--- src/rtl/barrel_shift_pkg.sv ---
// Shared constants and elaboration helpers for the barrel shifter.
package barrel_shift_pkg;

   localparam logic [1:0] MODE_LOGICAL = 2'b00;
   localparam logic [1:0] MODE_ARITH   = 2'b01;
   localparam logic [1:0] MODE_ROTATE  = 2'b10;

   localparam logic DIR_LEFT  = 1'b0;
   localparam logic DIR_RIGHT = 1'b1;

   // Ceiling log2, usable in constant expressions.
   function automatic int clog2(input int value);
      int r;
      r = 0;
      for (int i = 0; i < 31; i++) begin
         if ((1 << i) < value) r = i + 1;
      end
      return r;
   endfunction

   // True for powers of two of at least 2.
   function automatic bit is_pow2(input int value);
      return (value >= 2) && ((value & (value - 1)) == 0);
   endfunction

endpackage

--- src/rtl/barrel_shift_stage.sv ---
// One shifter level with a fixed distance, optionally followed by a register.
// Lost bits accumulate through the chain; control travels with the data.
module barrel_shift_stage
   import barrel_shift_pkg::*;
#(
   parameter int DATA_WIDTH  = 8,
   parameter int DISTANCE    = 1,
   parameter int SHIFT_WIDTH = 4,
   parameter int REGISTERED  = 1
) (
   input  logic                   clk,
   input  logic                   rst,
   input  logic                   en,
   input  logic                   valid_i,
   input  logic [DATA_WIDTH-1:0]  data_i,
   input  logic                   lost_i,
   input  logic [SHIFT_WIDTH-1:0] amt_i,
   input  logic                   dir_i,
   input  logic [1:0]             mode_i,
   output logic                   valid_o,
   output logic [DATA_WIDTH-1:0]  data_o,
   output logic                   lost_o,
   output logic [SHIFT_WIDTH-1:0] amt_o,
   output logic                   dir_o,
   output logic [1:0]             mode_o
);

   localparam int K = clog2(DISTANCE);
   localparam logic [DATA_WIDTH-1:0] LOW_MASK =
      {{(DATA_WIDTH-DISTANCE){1'b0}}, {DISTANCE{1'b1}}};

   logic [DATA_WIDTH-1:0] data_d;
   logic                  lost_d;

   // Shift by DISTANCE when this level's amount bit is set. The total
   // in-range shift never exceeds W-1, so bits leaving the right end are
   // always original data bits, never sign copies.
   always_comb begin
      data_d = data_i;
      lost_d = lost_i;
      if (amt_i[K]) begin
         if (mode_i == MODE_ROTATE) begin
            if (dir_i == DIR_RIGHT)
               data_d = (data_i >> DISTANCE) | (data_i << (DATA_WIDTH - DISTANCE));
            else
               data_d = (data_i << DISTANCE) | (data_i >> (DATA_WIDTH - DISTANCE));
         end else if (dir_i == DIR_LEFT) begin
            data_d = data_i << DISTANCE;
            lost_d = lost_i | (|(data_i >> (DATA_WIDTH - DISTANCE)));
         end else begin
            if (mode_i == MODE_ARITH)
               data_d = unsigned'($signed(data_i) >>> DISTANCE);
            else
               data_d = data_i >> DISTANCE;
            lost_d = lost_i | (|(data_i & LOW_MASK));
         end
      end
   end

   generate
      if (REGISTERED != 0) begin : g_reg
         logic                   valid_q;
         logic [DATA_WIDTH-1:0]  data_q;
         logic                   lost_q;
         logic [SHIFT_WIDTH-1:0] amt_q;
         logic                   dir_q;
         logic [1:0]             mode_q;

         // Level register; en freezes it, valid included.
         always_ff @(posedge clk or posedge rst) begin
            if (rst) begin
               valid_q <= 1'b0;
               data_q  <= '0;
               lost_q  <= 1'b0;
               amt_q   <= '0;
               dir_q   <= 1'b0;
               mode_q  <= '0;
            end else if (en) begin
               valid_q <= valid_i;
               data_q  <= data_d;
               lost_q  <= lost_d;
               amt_q   <= amt_i;
               dir_q   <= dir_i;
               mode_q  <= mode_i;
            end
         end

         assign valid_o = valid_q;
         assign data_o  = data_q;
         assign lost_o  = lost_q;
         assign amt_o   = amt_q;
         assign dir_o   = dir_q;
         assign mode_o  = mode_q;
      end else begin : g_comb
         logic unused_clk;
         assign unused_clk = ^{clk, rst, en};

         assign valid_o = valid_i;
         assign data_o  = data_d;
         assign lost_o  = lost_d;
         assign amt_o   = amt_i;
         assign dir_o   = dir_i;
         assign mode_o  = mode_i;
      end
   endgenerate

endmodule

--- src/rtl/barrel_shift.sv ---
// Runtime-programmable pipelined barrel shifter: input register, an
// over-range pre-step, then log2(W) fixed-distance levels.
module barrel_shift
   import barrel_shift_pkg::*;
#(
   parameter string ARCHITECTURE = "BEHAVIORAL",
   parameter int    DATA_WIDTH   = 8,
   parameter int    SHIFT_WIDTH  = 4,
   parameter int    REG_EVERY    = 1
) (
   input  logic                   clk,
   input  logic                   rst,
   input  logic                   en,
   input  logic                   in_valid,
   input  logic [DATA_WIDTH-1:0]  data_in,
   input  logic [SHIFT_WIDTH-1:0] shift_amt,
   input  logic                   shift_dir,
   input  logic [1:0]             shift_mode,
   output logic [DATA_WIDTH-1:0]  data_out,
   output logic                   out_valid,
   output logic                   out_lost
);

   localparam int L = clog2(DATA_WIDTH);

   generate
      if (!is_pow2(DATA_WIDTH)) begin : g_bad_width
         $error("barrel_shift: DATA_WIDTH must be a power of two >= 2");
      end
      if (SHIFT_WIDTH != L + 1) begin : g_bad_shift_width
         $error("barrel_shift: SHIFT_WIDTH must equal log2(DATA_WIDTH)+1");
      end
      if (REG_EVERY < 1 || REG_EVERY > L) begin : g_bad_reg_every
         $error("barrel_shift: REG_EVERY must be in 1..log2(DATA_WIDTH)");
      end
      if (ARCHITECTURE != "BEHAVIORAL") begin : g_bad_arch
         $error("barrel_shift: unsupported ARCHITECTURE");
      end
   endgenerate

   logic                   vld_q;
   logic [DATA_WIDTH-1:0]  data_q;
   logic [SHIFT_WIDTH-1:0] amt_q;
   logic                   dir_q;
   logic [1:0]             mode_q;

   // Input register: every field captured on each enabled edge.
   always_ff @(posedge clk or posedge rst) begin
      if (rst) begin
         vld_q  <= 1'b0;
         data_q <= '0;
         amt_q  <= '0;
         dir_q  <= 1'b0;
         mode_q <= '0;
      end else if (en) begin
         vld_q  <= in_valid;
         data_q <= data_in;
         amt_q  <= shift_amt;
         dir_q  <= shift_dir;
         mode_q <= shift_mode;
      end
   end

   logic [L:0][DATA_WIDTH-1:0]  s_data;
   logic [L:0]                  s_lost;
   logic [L:0]                  s_vld;
   logic [L:0][SHIFT_WIDTH-1:0] s_amt;
   logic [L:0]                  s_dir;
   logic [L:0][1:0]             s_mode;

   // Over-range amounts (top amount bit set, non-rotate) resolve here in one
   // step: the result is pure fill and the levels see a zero amount. For
   // arithmetic right the sign bit survives as the fill, so only the bits
   // below it count as discarded.
   always_comb begin
      s_data[0] = data_q;
      s_lost[0] = 1'b0;
      s_amt[0]  = amt_q;
      if (amt_q[SHIFT_WIDTH-1] && (mode_q != MODE_ROTATE)) begin
         s_amt[0] = '0;
         if ((dir_q == DIR_RIGHT) && (mode_q == MODE_ARITH)) begin
            s_data[0] = {DATA_WIDTH{data_q[DATA_WIDTH-1]}};
            s_lost[0] = |data_q[DATA_WIDTH-2:0];
         end else begin
            s_data[0] = '0;
            s_lost[0] = |data_q;
         end
      end
   end

   assign s_vld[0]  = vld_q;
   assign s_dir[0]  = dir_q;
   assign s_mode[0] = mode_q;

   generate
      for (genvar k = 0; k < L; k++) begin : g_lvl
         localparam int REG = (((k + 1) % REG_EVERY) == 0 || k == L - 1) ? 1 : 0;
         barrel_shift_stage #(
            .DATA_WIDTH (DATA_WIDTH),
            .DISTANCE   (1 << k),
            .SHIFT_WIDTH(SHIFT_WIDTH),
            .REGISTERED (REG)
         ) u_stage (
            .clk    (clk),
            .rst    (rst),
            .en     (en),
            .valid_i(s_vld[k]),
            .data_i (s_data[k]),
            .lost_i (s_lost[k]),
            .amt_i  (s_amt[k]),
            .dir_i  (s_dir[k]),
            .mode_i (s_mode[k]),
            .valid_o(s_vld[k+1]),
            .data_o (s_data[k+1]),
            .lost_o (s_lost[k+1]),
            .amt_o  (s_amt[k+1]),
            .dir_o  (s_dir[k+1]),
            .mode_o (s_mode[k+1])
         );
      end
   endgenerate

   logic unused_ctrl;
   assign unused_ctrl = ^{s_amt[L], s_dir[L], s_mode[L]};

   assign data_out  = s_data[L];
   assign out_valid = s_vld[L];
   assign out_lost  = s_lost[L];

endmodule

--- config.mk ---
export PLATFORM = asap7
export DESIGN_NAME = barrel_shift
export DESIGN_NICKNAME = d
export VERILOG_FILES = /design/src/rtl/barrel_shift_pkg.sv /design/src/rtl/barrel_shift_stage.sv /design/src/rtl/barrel_shift.sv
export SDC_FILE = /design/constraint.sdc
export NUM_CORES = 1
export LEC_CHECK = 0
export ABC_CLOCK_PERIOD_IN_PS = 805
export BUFFER_PORTS_ARGS = -buffer_cell BUFx2_ASAP7_75t_R
export CORE_ASPECT_RATIO = 0.6
export CORE_UTILIZATION = 55
export CORNER = WC
export CTS_BUF_LIST = BUFx2_ASAP7_75t_R
export DETAILED_ROUTE_END_ITERATION = 8
export HOLD_SLACK_MARGIN = 5.0
export PLACE_DENSITY = 0.76
export RECOVER_POWER = 50
export SETUP_SLACK_MARGIN = 20.0
export SLEW_MARGIN = 30
export SYNTH_ARGS = -nofsm -noshare
export SYNTH_HDL_FRONTEND = slang
export SYNTH_HIERARCHICAL = 1
export SYNTH_MINIMUM_KEEP_SIZE = 0
export SYNTH_SLANG_ARGS = --single-unit
--- constraint.sdc ---
# times in ps, capacitances in fF
create_clock -name clk -period 805 [get_ports clk]
set_input_delay 161 -clock clk [delete_from_list [all_inputs] [get_ports clk]]
set_output_delay 161 -clock clk [all_outputs]
set_load 1 [all_outputs]
* Word level (Yosys, flattened, before mapping) *
Index checks and enable logic that the tools add are counted.

word-level totals
  output and inout port bits = 10
  input port bits = 19
  bits in registers = 58

cells by class
  reduce and logical (&&, ||, !) cells = 8
  muxes and demuxes = 28
  equality and inequality tests = 7
  bitwise operators = 11

operator list
  operator                                             number
  two-way mux 8 bit                                    16
  two-way mux 1 bit                                    11
  OR 4 x 8 -> 8 bit                                    1
  OR 6 x 8 -> 8 bit                                    1
  OR 7 x 8 -> 8 bit                                    1
  OR 8 x 1 -> 8 bit                                    1
  OR 8 x 2 -> 8 bit                                    1
  OR reduction 4 bit                                   2
  OR reduction 8 bit                                   1
  OR reduction 7 bit                                   1
  equality test 2 x 1 -> 1 bit, second input constant  3
  equality test 2 bit, second input constant           3
  OR 1 bit                                             6
  OR reduction 2 bit                                   2
  two-way mux 3 bit                                    1
  logical AND 1 bit                                    2
  != test 2 bit, second input constant                 1

* Longest topological paths before layout *
  depth after elaboration = 8
  depth in mapped cells = 8
  gate-level depth less buffers = 7

* Hierarchy *
The synthesis kept the hierarchy.

modules (own cells, without submodules)
  module                                  cells an instance  instances  area each (µm²)
  barrel_shift_stage at g_lvl[1].u_stage  106                1          14.172
  barrel_shift_stage at g_lvl[0].u_stage  97                 1          13.355
  barrel_shift                            82                 1          12.393
  barrel_shift_stage at g_lvl[2].u_stage  83                 1          12.320

* Worst setup path after synthesis *
No wires, ideal clock.

  path kind = reg-to-reg
  from = register mode_q[0]
  to = register g_lvl[0].u_stage.g_reg.data_q[0]
  data required time = 765.4 ps
  data arrival time = 404.3 ps
  path slack = 361.2 ps
  period minus slack after synthesis = 443.8 ps
  stages on the path, launching flop included = 9
  cells stage by stage = DFFASRHQNx1 -> INVx3 -> OA21x2 -> BUFx6f -> AOI21x1 -> INVx1 -> OR4x1 -> OA211x2 -> OAI22x1

RTL lines
  what                      RTL line                  text
  start: declaration        barrel_shift.sv:45        logic [1:0] mode_q;
  start signal: assignment  barrel_shift.sv:60        mode_q <= shift_mode;
  end signal: assignment    barrel_shift_stage.sv:80  data_q <= data_d;
  end: declaration          barrel_shift_stage.sv:63  logic [DATA_WIDTH-1:0] data_q;

==> results.sh <==
export IMPL_finish_utilization=0.6339
export IMPL_cts_resized=0
export IMPL_vdd_ir_drop_worst_v=0.0007871
export IMPL_htree_levels=2
export IMPL_crit_path_cell_trace="INVx3 > OA21x2 > NOR2x1 > AND2x2 > OA21x2 > NAND2x1 > OA222x2"
export IMPL_antenna_cells=0
export IMPL_nets=412
export IMPL_cts_root_buf="BUFx2"
export IMPL_cts_hold_buf=0
export IMPL_avgSynthCellArea_um2=0.1400
export IMPL_detail_route_iter0_violations=78
export IMPL_final_setup_viol_count=0
export IMPL_routed_wl_um=839
export IMPL_finalCriticalPeriod_ps=498.4
export IMPL_fmax_mhz=2006
export IMPL_grt_usage=0.08729
export IMPL_clk_pin_slew_ps=79
export IMPL_die_area_um2=123.3
export IMPL_clock_path_buffers=2
export IMPL_grt_pass1_vias=2794
export IMPL_drt_first_pass_iters=4
export IMPL_skew_ps=12.99
export IMPL_cp_buffers_inverters=1
export IMPL_critPathMaxStageDelay_ps=141
export IMPL_drc_errors=0
export IMPL_cp_end_kind="flop"
export IMPL_drv_slew=0
export IMPL_startpoint_type="flop"
export IMPL_status="complete, no violations"
export IMPL_synthCells=322
export IMPL_cts_tree="done"
export IMPL_rsz0062_at_grt="false"
export IMPL_min_period_over_period=0.6192
export IMPL_critPathArrivalTime_ps=564
export IMPL_power_density_mw_per_mm2=3152
export IMPL_ys_warnings_count=35
export IMPL_start_util=0.5751
export IMPL_pin_count=29
export IMPL_grt_overflow=0
export IMPL_die_w_um=13.69
export IMPL_crit_required_ps=871
export IMPL_leakagePower_nw=406.8
export IMPL_cts_sinks=55
export IMPL_dp_final_hpwl_um=658.3
export IMPL_grt_max_degree=33
export IMPL_maxCapViolCount=0
export IMPL_max_slew_margin=0.3151
export IMPL_hp_class="flop to flop"
export IMPL_cpMostUsedCell="OA21x2"
export IMPL_io_buffers=28
export IMPL_cp_slowest_cell="DFFASRHQNx1"
export IMPL_finalHoldViolCount=0
export IMPL_vias_per_cell=7.086
export IMPL_drive_above_1_share=0.3198
export IMPL_ant_nets=0
export IMPL_path_delay_family="compound AO/OA/AOI/OAI gates"
export IMPL_synthesis_area_um2=45.07
export IMPL_core_area_um2=78.37
export IMPL_r2r_slack_ps=307
export IMPL_rows=25
export IMPL_crit_fanout=12
export IMPL_grt_pass1_wl_um=1369
export IMPL_cts_buffers=5
export IMPL_gp_congestion=0.5498
export IMPL_cts_setup_buffers=0
export IMPL_max_slew_worst_pin_slew_ps=219.2
export IMPL_wl_per_cell_um=1.890
export IMPL_area_growth_pct=10.22
export IMPL_worstSetupPathType="flop to flop"
export IMPL_insertion_delay_ps=91
export IMPL_die_h_um=9.012
export IMPL_finalSetupTns_ps=0
export IMPL_via_count=3146
per-stage QoR:
stage          cells  instance area (µm²)  setup slack (ps)  total power, W  hold slack, ps
2_1_floorplan    373                47.30             366.4       0.0001220           78.05
3_3_place_gp     436                49.15             270.1       0.0001304           81.76
3_5_place_dp     436                49.15             265.5       0.0001313           81.86
4_1_cts          444                49.73             308.1       0.0001567           78.99
5_1_grt          444                49.67             290.2       0.0001615           81.18
6_report         444                49.67             306.6       0.0001566           78.14
power by group:
part           switching [W]  total [W]  internal (W)
clock network      0.0000199  0.0000267    0.00000682
logic              0.0000297  0.0000550     0.0000250
registers         0.00000622  0.0000748     0.0000685
final cells by class:
cell class                 instances  area (µm²)
clock buffer                       6      0.4374
inverter                          72       3.368
multi-input combinational        175       18.90
tie                               55       2.406
clock inverter                     2      0.1458
tap                               50       1.458
fill                             421       28.69
timing repair buffer              29       2.114
sequential                        55       20.85
path summary, 6_finish.rpt:
path                                              end  depth (start not counted)                  startpoint
setup reg to reg           g_lvl[0].u_stage/data_o[7]                          7                   mode_q[0]
min in group asynchronous    g_lvl[2].u_stage/valid_o                          2                         rst
hold reg to reg            g_lvl[0].u_stage/data_o[0]                          1  g_lvl[0].u_stage/data_o[0]
max in group asynchronous                   data_q[7]                          2                         rst
hold / removal             g_lvl[0].u_stage/data_o[0]                          1  g_lvl[0].u_stage/data_o[0]
setup / recovery           g_lvl[0].u_stage/data_o[7]                          7                   mode_q[0]
state kept, by name (all words and copies together), names as in the netlist:
name                   flops
amt_q                      4
data_q                     8
dir_q                      1
g_lvl.u_stage/amt_o        3
g_lvl.u_stage/data_o      24
g_lvl.u_stage/dir_o        2
g_lvl.u_stage/lost_o       3
g_lvl.u_stage/mode_o       4
g_lvl.u_stage/valid_o      3
mode_q                     2
vld_q                      1
placed cells by master (no fill, tap or decap), types with 2 or more instances in the layout:
| cell type | n |
|---|---|
| INVx1 | 61 |
| DFFASRHQNx1 | 55 |
| TIEHIx1 | 55 |
| NAND2x1 | 39 |
| OA21x2 | 37 |
| BUFx2 | 35 |
| OA211x2 | 12 |
| OAI21x1 | 10 |
| INVx2 | 9 |
| AO21x1 | 9 |
| AND4x1 | 8 |
| AND2x2 | 8 |
| AO221x1 | 7 |
| OA222x2 | 7 |
| OR3x1 | 5 |
| OAI22x1 | 5 |
| OR2x2 | 5 |
| NOR2x1 | 4 |
| AO222x2 | 4 |
| OR5x1 | 3 |
| INVx3 | 2 |
| NOR2x2 | 2 |
| AND3x1 | 2 |
| INVx4 | 2 |
| OR4x1 | 2 |
| AO21x2 | 2 |
layer usage:
metal	part of all wire	vias to the layer above	wire length (µm)	track usage
M1	-	1161	-	-
M2	0.42	1721	349	0.2350
M3	0.42	240	353	0.1500
M4	0.14	24	114	0.02148
M5	0.025	0	21	0.02138
M6	0	0	0	0
M7	0	-	0	0
Note: power is estimated with default switching activity, not from simulation.
